--- config.mk ---
export PLATFORM = ihp-sg13g2
export DESIGN_NAME = ssd_bin_to_bcd
export DESIGN_NICKNAME = d
export VERILOG_FILES = /design/src/rtl/ssd_bin_to_bcd.sv
export SDC_FILE = /design/constraint.sdc
export NUM_CORES = 1
export LEC_CHECK = 0
export BUFFER_PORTS_ARGS = -buffer_cell sg13g2_buf_2
export CAP_MARGIN = 0
export CORE_MARGIN = 35
export CORE_UTILIZATION = 57
export CTS_CLUSTER_DIAMETER = 60
export DETAILED_ROUTE_END_ITERATION = 10
export PLACE_DENSITY = 0.81
export RECOVER_POWER = 25
export SYNTH_ARGS = -nofsm -noshare
export SYNTH_HDL_FRONTEND = slang
export SYNTH_SLANG_ARGS = --single-unit
--- constraint.sdc ---
create_clock -name clk -period 1.36 [get_ports clk]
set_clock_uncertainty 0.1 [all_clocks]
set_input_delay 0 -clock clk [delete_from_list [all_inputs] [get_ports clk]]
set_output_delay 0 -clock clk [all_outputs]
set_load 0.005 [all_outputs]
--- src/rtl/ssd_bin_to_bcd.sv ---
// Sequential double-dabble converter: binary SSD value -> packed BCD digits.
// One input bit is consumed per cycle. A guard digit above the displayed
// digits detects overflow, and an overflowing result saturates to all nines.
module ssd_bin_to_bcd #(
    parameter int unsigned BIN_W  = 13,
    parameter int unsigned DIGITS = 4
) (
    input  logic                  clk,
    input  logic                  rst_n,
    input  logic                  start_i,
    input  logic [BIN_W-1:0]      bin_i,
    output logic                  ready_o,
    output logic                  done_o,
    output logic [4*DIGITS-1:0]   bcd_o,
    output logic                  ovf_o
);

    localparam int unsigned BCD_W = 4 * DIGITS;
    localparam int unsigned SCR_W = BCD_W + 4;
    localparam int unsigned CNT_W = (BIN_W > 1) ? $clog2(BIN_W) : 1;

    typedef enum logic [1:0] {
        IDLE  = 2'd0,
        SHIFT = 2'd1,
        DONE  = 2'd2
    } state_t;

    state_t             state_q, state_d;
    logic [BIN_W-1:0]   bin_q, bin_d;
    logic [SCR_W-1:0]   scr_q, scr_d;
    logic [CNT_W-1:0]   cnt_q, cnt_d;
    logic [SCR_W-1:0]   adj;
    logic               ready_d;
    logic               done_d;
    logic [BCD_W-1:0]   bcd_d;
    logic               ovf_d;

    // Add 3 to every scratch digit that is 5 or more, ahead of the shift
    function automatic logic [SCR_W-1:0] dabble(input logic [SCR_W-1:0] s);
        logic [SCR_W-1:0] r;
        r = s;
        for (int unsigned i = 0; i < SCR_W / 4; i++) begin
            if (r[4*i +: 4] >= 4'd5) begin
                r[4*i +: 4] = r[4*i +: 4] + 4'd3;
            end
        end
        return r;
    endfunction

    // Next-state, datapath and next-output logic
    always_comb begin
        state_d = state_q;
        bin_d   = bin_q;
        scr_d   = scr_q;
        cnt_d   = cnt_q;
        done_d  = 1'b0;
        bcd_d   = bcd_o;
        ovf_d   = ovf_o;
        ready_d = 1'b0;
        adj     = dabble(scr_q);

        case (state_q)
            IDLE: begin
                if (start_i) begin
                    bin_d   = bin_i;
                    scr_d   = '0;
                    cnt_d   = CNT_W'(BIN_W - 1);
                    state_d = SHIFT;
                end
            end
            SHIFT: begin
                scr_d = {adj[SCR_W-2:0], bin_q[BIN_W-1]};
                bin_d = {bin_q[BIN_W-2:0], 1'b0};
                if (cnt_q == '0) begin
                    state_d = DONE;
                end else begin
                    cnt_d = cnt_q - CNT_W'(1);
                end
            end
            DONE: begin
                done_d  = 1'b1;
                state_d = IDLE;
                if (scr_q[SCR_W-1 -: 4] != 4'd0) begin
                    ovf_d = 1'b1;
                    bcd_d = {DIGITS{4'h9}};
                end else begin
                    ovf_d = 1'b0;
                    bcd_d = scr_q[BCD_W-1:0];
                end
            end
            default: begin
                state_d = IDLE;
            end
        endcase

        ready_d = (state_d == IDLE);
    end

    // State, datapath and output registers
    always_ff @(posedge clk or negedge rst_n) begin
        if (!rst_n) begin
            state_q <= IDLE;
            bin_q   <= '0;
            scr_q   <= '0;
            cnt_q   <= '0;
            ready_o <= 1'b1;
            done_o  <= 1'b0;
            bcd_o   <= '0;
            ovf_o   <= 1'b0;
        end else begin
            state_q <= state_d;
            bin_q   <= bin_d;
            scr_q   <= scr_d;
            cnt_q   <= cnt_d;
            ready_o <= ready_d;
            done_o  <= done_d;
            bcd_o   <= bcd_d;
            ovf_o   <= ovf_d;
        end
    end

endmodule

==> key figures, run 1 <==
Outcome
  – Status: finished, violations left
  – Failing checks: fanout limit

Setup path
  – CP startpoint kind: register
  – Worst Path Max Fanout: 7
  – Required time of the critical path: approximately 1.5 ns
  – Setup crit start: state_q[0]
  – Critical path class: register to register
  – CP Capture Type: register
  – WP data arrival: 1.37 ns
  – Reg-to-Reg Start: state_q[0]

Timing
  – RSZ-0062 raised after global routing: false
  – Max Freq: between 700 and 800 MHz
  – Fin crit share: 0.929
  – Hold WS: 0.196 ns
  – Hold Vio Cnt, Final: 0
  – Pins over their fanout limit: 1
  – Count of final setup violators: 0
  – Worst-Margin Slew: around 0.25 ns
  – Max-slew headroom: 0.899
  – Slew Limit Fails: 0
  – Tmin final: 1.26 ns
  – Total negative slack: 0 ns

Finish
  – Area Growth Syn to Fin: 23.6%
  – Layout cell share with drive strength beyond 1: 0.156
  – ANT cells: 0
  – Post-Route Utilization: 0.748
  – Layout Nets: 371

Placed design
  – I/O Buffers: 34
  – Detailed Place HPWL: 6.38 mm
  – RD Place Congestion: between 0.4 and 0.5

Drt
  – TritonRoute pass-1 iters: 4
  – First DRT Iteration DRCs: 177
  – Routed wire per std cell: 26.9 um
  – Final ANT Viol Nets: 0
  – Drt total wl: between 9 and 10 mm
  – DRC: 0
  – Routed via count: 2266
  – Via-to-Cell Ratio: roughly 6.3

Synth
  – Syn Area/Cell: about 18 um^2
  – Register area share after synthesis: 0.586
  – Yosys cell types: 22
  – Yosys warnings: 1
  – Post-Syn Area: ~0.0049 mm^2
  – #FFs+latches synth: 58
  – Syn nets: 281
  – Post-Syn Instances: between 200 and 300

Clocking
  – H-Tree Depth: 4
  – CTS Root Cell: buf_4
  – Sink Count: 58
  – CTS Buf Count: 17
  – CTS tree: built
  – CTS max path bufs: 2
  – Worst-Skew Late Latency: 0.33 ns
  – Clk slew on worst S/H paths: 0.03 ns

Floorplan
  – Initial Utilization: 0.606
  – Cell Rows: 23
  – I/O pins: 35
  – Taps Inserted: 0
  – Die height: 162 um
  – DIE WIDTH: 162 um
  – Core area: 0.00801 mm^2
  – DIE AREA: 0.0263 mm^2

Min path
  – Worst Hold Class: register to register
  – HP Start: bcd_o[11]

GRT
  – GR Overflow Total: 0
  – Antenna violations before repair: 0
  – Largest net degree at the start of global routing: 17
  – First-pass GRT wire length: 14.8 mm
  – Total Routing Usage GR: 0.0513
  – Vias in the first global route: around 2200

Power
  – P_leak: 0.173 uW
  – Total power: 6720 uW
  – PwrDens: 1120 mW/mm^2
  – Worst VDD drop: 0.0132 V

Job
  – Max-cap viol count: 0
where the power goes:
part	internal (uW)	total, uW	switching [uW]
combinational	862	1660	802
sequential	3280	3670	394
clock	897	1380	486
total	5030	6720	1680
cell usage after synthesis (all sizes together):
cell	count	share of area
nand2b	3	0.0056
o21ai	25	0.047
dfrbpq	58	0.59
nand3	4	0.0075
a22oi	31	0.069
a221oi	1	0.0030
nor3	7	0.013
and2	5	0.0094
inv	39	0.044
a21o	10	0.026
or2	2	0.0037
xnor2	4	0.012
mux2	19	0.071
nand2	17	0.025
a21oi	9	0.017
nor2	13	0.019
nor4	3	0.0090
nor2b	4	0.0075
buf	11	0.025
final cells by class:
class,count,area [um^2]
Sequential cell,58,2840
Fill cell,338,2020
Multi-Input combinational cell,157,1680
Timing Repair Buffer,82,833
Clock buffer,17,392
Inverter,39,212
Clock inverter,6,32.7
kinds of logic (layout without fill, tap and decap cells):
group	after synthesis	after routing	synth area share
buffers and inverters	50	144	0.0685
multiplexers	19	19	0.0711
AO/OA/AOI/OAI	76	76	0.162
AND/OR/NAND/NOR	58	58	0.101
flip-flops	58	58	0.586
XOR/XNOR	4	4	0.0120
what timing repair did:
| action | in CTS | in global routing |
|---|---|---|
| setup buffers | 0 | 0 |
| setup endpoints to repair | 0 | 3 |
| resized for setup | 0 | 3 |
| hold buffers | 19 | 0 |
| endpoints found under the hold margin | 29 | 0 |
layout by cell type, fill, tap and decap left out:
cell type / count
nor2_2: 1
a21oi_1: 9
dlygate4sd3_1: 19
mux2_1: 19
a221oi_1: 1
nand3_1: 4
nor2_1: 12
buf_4: 1
buf_8: 16
nand2b_1: 3
or2_1: 2
nand2_1: 17
dfrbpq_1: 57
a22oi_1: 31
and2_1: 5
nor4_1: 2
nor3_1: 7
xnor2_1: 4
buf_1: 27
buf_2: 36
dfrbpq_2: 1
nor4_2: 1
a21o_1: 10
o21ai_1: 25
nor2b_1: 4
inv_1: 45
state kept, by name, summed over array words and instances, names as in the netlist:
register,count
scr_q,20
bcd_o,16
bin_q,13
cnt_q,4
state_q,2
done_o,1
ovf_o,1
ready_o,1
metrics by stage:
step                instances  cell area, um^2  worst slack [ns]
floorplan                 265             4850             0.197
finish                    359             5990            0.0971
global route              359             5990            0.0499
global placement          317             5260             0.224
detailed placement        317             5260             0.192
CTS                       359             5990            0.0890
per-layer routing:
metal,track usage,routed length (um),share of wire
Metal5,0,18,0.0019
Metal4,0.00269,466,0.048
Metal3,0.0751,3910,0.40
Metal2,0.134,5280,0.55
path summary, 6_finish.rpt:
| check | to | slack (ns) | depth (start not counted) |
|---|---|---|---|
| min in group asynchronous | bcd_o[1] | 0.22 | 2 |
| max reg2reg | bin_q[0] | 0.1 | 5 |
| max | bin_q[0] | 0.1 | 5 |
| min | bcd_o[11] | 0.20 | 2 |
| max in group asynchronous | bin_q[9] | 0.39 | 4 |
| min reg2reg | bcd_o[11] | 0.20 | 2 |
critical path: stages (launching register included):
cell           delay (ns)
dfrbpq_1             0.23
o21ai_1              0.15
buf_2                0.15
a22oi_1              0.08
dlygate4sd3_1        0.40
inv_1                0.04
No activity file was read; power rests on OpenSTA's default activity.
==> inputs of run 2 (changes only) <==
- REMOVE_ABC_BUFFERS: unset -> 1
==> run 2 against run 1 <==
Cell count fell by 1.1%. Non-clock buffer count fell by 4. Critical path type unchanged. Sequential share of layout area rose by 0.20 points. Global-route usage fell by 0.23 points. Combinational power barely moved. Cell area fell by 0.48%. Fmax rose by 0.83%. The flow still finishes with violations (fanout limit). Worst hold slack got worse by 0.0066 ns. Total power fell by 0.14%.
==> key figures, run 2 (synthesis results as in run 1) <==
Outcome
  – Status: finished, violations left
  – Failing checks: fanout limit

Drt
  – Routed length on Metal2: 5.03 mm (-4.6%)
  – DR WL Metal4: 309 um (-34%)
  – Metal3 wire length: 3.89 mm (-0.59%)
  – Via-to-Cell Ratio: 6.08 (-3.6%)
  – DRC: 0 (unchanged)
  – Drt total wl: 9.23 mm (-4.6%)
  – First DRT Iteration DRCs: 137 (-23%)
  – Routed wire per std cell: 26.0 um (-3.5%)
  – TritonRoute pass-1 iters: 4 (unchanged)
  – Uppermost layer routed: Metal4
  – Final ANT Viol Nets: 0 (unchanged)
  – Routed via count: 2160 (-4.7%)

Timing
  – Slew Limit Fails: 0 (unchanged)
  – Hold Vio Cnt, Final: 0 (unchanged)
  – Fin crit share: 0.921 (-0.00767)
  – Max-slew headroom: 0.908 (+0.00858)
  – Max Freq: 798 MHz (+0.83%)
  – Tmin final: 1.25 ns (-0.0104 ns)
  – Total negative slack: 0 ns (unchanged)
  – RSZ-0062 raised after global routing: false
  – Count of final setup violators: 0 (unchanged)
  – Worst-Margin Slew: 0.232 ns (-0.0215 ns)
  – Final worst setup slack: 0.108 ns (+0.0104 ns)
  – Pins over their fanout limit: 1 (unchanged)

Power
  – Worst VDD drop: 0.00906 V (-31%)
  – Switching Share: 0.249 (-0.00157)
  – Sequential power share: 0.547 (about the same)
  – Switch Pwr: 1670 uW (-0.77%)
  – Int Power: 5040 uW (about the same)
  – Total power: 6710 uW (-0.14%)
  – Clock share of power: 0.206 (about the same)
  – P_leak: 0.172 uW (-0.72%)
  – PwrDens: 1120 mW/mm^2 (+0.34%)
  – Power share of the combinational group: 0.247 (about the same)

Setup path
  – CP Capture Type: register
  – WP data arrival: 1.36 ns (about the same)
  – Worst Path Max Fanout: 8 (+1)
  – Critical path class: register to register
  – Required time of the critical path: 1.47 ns (about the same)
  – CP startpoint kind: register

Finish
  – Most frequent cells in the layout: 58 x dfrbpq_1, 45 x inv_1, 34 x buf_2
  – Layout Nets: 367 (-1.1%)
  – Layout cell share with drive strength beyond 1: 0.155 (-0.00106)
  – Largest registers: scr_q: 20 flops, bcd_o: 16 flops, bin_q: 13 flops
  – Post-Route Utilization: 0.745 (-0.00362)
  – Layout Cells excl Fill: 355 (-1.1%)
  – Register with the most flip-flops: scr_q
  – Max FFs per register: 20 (unchanged)
  – Fillers: 349 (+3.3%)
  – Commonest non-fill, non-tap cell in the layout: dfrbpq_1
  – ANT cells: 0 (unchanged)
  – Area Growth Syn to Fin: 23.0%

GRT
  – Vias in the first global route: 2171 (-3.3%)
  – First-pass GRT wire length: 14.4 mm (-2.8%)
  – Largest net degree at the start of global routing: 17 (unchanged)
  – GR Overflow Total: 0 (unchanged)
  – Total Routing Usage GR: 0.0490 (-0.00231)
  – Antenna violations before repair: 0 (unchanged)

Floorplan
  – Taps Inserted: 0 (unchanged)
  – Cell Rows: 23 (unchanged)
  – Initial Utilization: 0.606 (unchanged)
  – Core area: 0.00801 mm^2 (unchanged)
  – Die height: 162 um (unchanged)
  – I/O pins: 35 (unchanged)
  – DIE AREA: 0.0263 mm^2 (unchanged)
  – DIE WIDTH: 162 um (unchanged)

Clocking
  – CTS tree: built
  – Sink Count: 58 (unchanged)
  – CTS Root Cell: buf_4
  – H-Tree Depth: 4 (unchanged)
  – Clk slew on worst S/H paths: 0.03 ns (about the same)
  – CTS max path bufs: 2 (unchanged)
  – Worst-Skew Late Latency: 0.33 ns (about the same)
  – Post-CTS Setup Inserts: 0 (unchanged)
  – CTS Buf Count: 17 (unchanged)

Min path
  – Worst Hold Class: register to register

Placed design
  – RD Place Congestion: 0.481 (+2.5%)
  – Placement Setup Slack: 0.177 ns (-0.0149 ns)
  – Detailed Place HPWL: 6.48 mm (+1.6%)
  – Placed Instances: 314 (-0.95%)
  – I/O Buffers: 34 (unchanged)

Job
  – Max-cap viol count: 0 (unchanged)
[run 2: cell count changes in the layout (fill, tap and decap cells not counted), sizes merged]
cell,previous run,this run
dlygate4sd3,19,18
buf,80,77
[run 2: worst max-delay path, cell delays in order (launching register included)]
cell	delay, ns
dfrbpq_1	0.28
nand2b_1	0.21
nor4_2	0.20
buf_1	0.21
a22oi_1	0.10
inv_1	0.04
[run 2: area by class of cell]
class,count,area [um^2],share of cell area
multi-input cells,157,1680,0.282
clock buffers,17,392,0.0657
clock inverters,6,32.7,0.00547
flip-flops and latches,58,2840,0.476
repair buffers,78,806,0.135
inverters,39,212,0.0356
[run 2: repair_timing]
item	4_1_cts	5_1_grt
hold buffers	18	0
gates resized for setup	0	1
endpoints found under the hold margin	34	0
endpoints found under the setup margin	0	1
[run 2: path summary, 6_finish.rpt]
path,to,slack [ns],start,cells past startpoint
min in group asynchronous,bin_q[11],0.25,rst_n,2
hold reg to reg,ovf_o,0.19,ovf_o,2
hold / removal,ovf_o,0.19,ovf_o,2
max in group asynchronous,bcd_o[5],0.42,rst_n,4
setup reg to reg,bcd_o[10],0.11,state_q[1],5
setup / recovery,bcd_o[10],0.11,state_q[1],5
[run 2: through the flow]
step	hold slack [ns]	instance area (um^2)
5_1_grt	0.190	5970
4_1_cts	0.167	5970
3_3_place_gp	0.109	5250
3_5_place_dp	0.123	5250
6_report	0.189	5970
2_1_floorplan	-0.00299	4730
[run 2: routing by layer]
layer	vias to the layer above	global-route usage
Metal5	-	0
Metal4	0	0
Metal3	60	0.0755
Metal2	967	0.126
Metal1	1133	-
[run 2: power groups by stage]
stage          Combinational, uW  Sequential (uW)  Clock (uW)
2_1_floorplan               1060             3570           0
3_3_place_gp                1520             3650           0
3_5_place_dp                1580             3680           0
4_1_cts                     1650             3660        1400
5_1_grt                     1850             3720        1470
6_report                    1660             3670        1380
==> inputs of run 3 (changes only) <==
- CORE_UTILIZATION: 57 -> 51
- PLACE_DENSITY: 0.81 -> 0.77
- clock period: 1.36 -> 1.11 ns (I/O delays scaled with it)
==> run 3 against run 2 <==
The flow still finishes with violations (fanout limit). Setup slack worse by 0.073 ns. Critical path depth is 1 higher. Sequential share of layout area is 1.0 points lower. Combinational power is 29% higher. Utilization is 8.2 points lower. Wire length hardly changed. Largest power group unchanged.
==> key figures, run 3 (synthesis results as in run 1) <==
Clocking
  – Sink Count: 58 (unchanged)
  – H-Tree Depth: 4 (unchanged)
  – CTS Buf Count: 17 (unchanged)
  – Clk slew on worst S/H paths: 0.03 ns (about the same)
  – CTS Root Cell: buf_4
  – CTS tree: built
  – CTS max path bufs: 2 (unchanged)
  – Worst-Skew Late Latency: 0.33 ns (about the same)

Floorplan
  – Initial Utilization: 0.527 (-0.0786)
  – DIE WIDTH: 168 um (+3.3%)
  – Cell Rows: 25 (+8.7%)
  – I/O pins: 35 (unchanged)
  – Taps Inserted: 0 (unchanged)
  – DIE AREA: 0.0281 mm^2 (+6.6%)
  – Core area: 0.00921 mm^2 (+15%)
  – Die height: 168 um (+3.3%)

Timing
  – Hold WS: 0.178 ns (-0.0113 ns)
  – Pins over their fanout limit: 1 (unchanged)
  – Worst-Margin Slew: 0.235 ns (+0.00315 ns)
  – Max-slew headroom: 0.906 (-0.00126)
  – RSZ-0062 raised after global routing: true
  – Max Freq: 930 MHz (+16%)
  – Count of final setup violators: 0 (unchanged)
  – Tmin final: 1.08 ns (-0.177 ns)
  – Slew Limit Fails: 0 (unchanged)
  – Fin crit share: 0.969 (+0.0479)
  – Hold Vio Cnt, Final: 0 (unchanged)

Finish
  – Register with the most flip-flops: scr_q
  – Post-Route Utilization: 0.663 (-0.0819)
  – Largest registers: scr_q: 20 flops, bcd_o: 16 flops, bin_q: 13 flops
  – Layout Nets: 382 (+4.1%)
  – Layout cell share with drive strength beyond 1: 0.200 (+0.0451)
  – Fillers: 401 (+15%)
  – FF/Latch Area: 0.00284 mm^2 (about the same)
  – Most frequent cells in the layout: 57 x dfrbpq_1, 49 x buf_2, 44 x inv_1
  – Multi-input gate area: 0.00169 mm^2 (+0.43%)
  – Area Growth Syn to Fin: 25.8%
  – ANT cells: 0 (unchanged)
  – Max FFs per register: 20 (unchanged)
  – Commonest non-fill, non-tap cell in the layout: dfrbpq_1

Setup path
  – WP data arrival: 1.19 ns (-0.17 ns)
  – CP Capture Type: register
  – CP cell instances: buf_1 -> buf_2 -> nor2b_1 -> and2_1 -> nor4_1 -> a21o_1
  – Worst Path Max Fanout: 6 (-2)
  – CP startpoint kind: register
  – Top delay family on crit path: simple AND/OR/NAND/NOR gates
  – Slowest-stage cell, CP: dfrbpq_1
  – WP buf/inv: 2 (unchanged)
  – Required time of the critical path: 1.22 ns (-0.25 ns)
  – CP max stage delay: 0.19 ns (-0.09 ns)
  – Critical path class: register to register

Drt
  – Routed wire per std cell: 24.9 um (-4.1%)
  – Drt total wl: 9.23 mm (about the same)
  – Via-to-Cell Ratio: 6.05 (-0.54%)
  – Routed length on Metal2: 5.28 mm (+4.9%)
  – Final ANT Viol Nets: 0 (unchanged)
  – Metal3 wire length: 3.65 mm (-6.1%)
  – TritonRoute pass-1 iters: 4 (unchanged)
  – DR WL Metal4: 298 um (-3.6%)
  – First DRT Iteration DRCs: 117 (-15%)
  – Routed via count: 2239 (+3.7%)
  – DRC: 0 (unchanged)

Power
  – Worst VDD drop: 0.00958 V (+5.8%)
  – Sequential power share: 0.536 (-0.011)
  – Switch Pwr: 2030 uW (+21%)
  – Clock share of power: 0.205 (about the same)
  – Int Power: 6230 uW (+24%)
  – P_leak: 0.248 uW (+44%)
  – PwrDens: 1350 mW/mm^2 (+20%)
  – Switching Share: 0.245 (-0.00353)
  – Power share of the combinational group: 0.259 (+0.012)

GRT
  – Largest net degree at the start of global routing: 17 (unchanged)
  – Antenna violations before repair: 0 (unchanged)
  – Vias in the first global route: 2199 (+1.3%)
  – GR Overflow Total: 0 (unchanged)
  – Total Routing Usage GR: 0.0451 (-0.00390)
  – First-pass GRT wire length: 14.3 mm (-0.65%)

Outcome
  – Status: finished, violations left
  – Failing checks: fanout limit

Placed design
  – I/O Buffers: 34 (unchanged)
  – Detailed Place HPWL: 6.61 mm (+2.1%)
  – RD Place Congestion: 0.466 (-3.2%)

Job
  – Max-cap viol count: 0 (unchanged)

Min path
  – Worst Hold Class: input pin to register
[run 3: cell types whose count changed in the layout (fill, tap and decap cells not counted), moves of 2 or more]
| cell | delta |
|---|---|
| buf_1 | +2 |
| nand2b_1 | -2 |
| buf_2 | +15 |
| nand2b_2 | +2 |
| dlygate4sd3_1 | -3 |
[run 3: cell type report]
class,count,share of cell area
Clock inverter,6,0.00535
Clock buffer,17,0.0642
Sequential cell,58,0.466
Multi-Input combinational cell,157,0.277
Timing Repair Buffer,93,0.153
Inverter,39,0.0351
[run 3: final timing paths]
check / startpoint / endpoint / slack, ns / cells after the start
setup / recovery: state_q[0] / cnt_q[1] / 0.03 / 6
min in group asynchronous: rst_n / scr_q[13] / 0.24 / 2
hold reg to reg: cnt_q[3] / cnt_q[3] / 0.19 / 2
max in group asynchronous: rst_n / bin_q[7] / 0.17 / 4
hold / removal: bin_i[10] / bin_q[10] / 0.18 / 4
setup reg to reg: state_q[0] / cnt_q[1] / 0.03 / 6
[run 3: repair_timing]
| item | CTS | global route |
|---|---|---|
| pin swaps | 1 | 1 |
| setup buffers | 3 | 1 |
| setup endpoints to repair | 19 | 41 |
| gates resized for setup | 1 | 9 |
| endpoints found under the hold margin | 35 | 0 |
| hold buffers | 15 | 0 |
[run 3: worst min-delay path, cell delays in order]
cell	delay, ns
dlygate4sd3_1	0.36
buf_2	0.08
a22oi_1	0.06
o21ai_1	0.07
[run 3: power by group through the flow]
| stage | Combinational, uW | Clock [uW] | Sequential (uW) |
|---|---|---|---|
| finish | 2140 | 1690 | 4430 |
| global route | 2380 | 1810 | 4510 |
| CTS | 2120 | 1710 | 4430 |
| detailed placement | 2060 | 0 | 4450 |
| global placement | 1990 | 0 | 4420 |
| floorplan | 1290 | 0 | 4380 |
[run 3: routing by layer]
| layer | global-route usage | share of wire | up-vias |
|---|---|---|---|
| Metal1 | - | - | 1168 |
| Metal3 | 0.0657 | 0.40 | 59 |
| Metal5 | 0 | 0 | - |
| Metal2 | 0.120 | 0.57 | 1012 |
| Metal4 | 0 | 0.032 | 0 |
[run 3: per-stage QoR]
step                total power, uW  instances  worst slack, ns  instance area [um^2]  TNS, ns
finish                         8260        370           0.0346                  6100        0
floorplan                      5670        254           -0.525                  4730   -19.23
CTS                            8260        369           0.0132                  6070        0
global route                   8700        370          -0.0252                  6100   -0.353
global placement               6410        328           0.0140                  5380        0
detailed placement             6510        328          -0.0432                  5380   -0.329
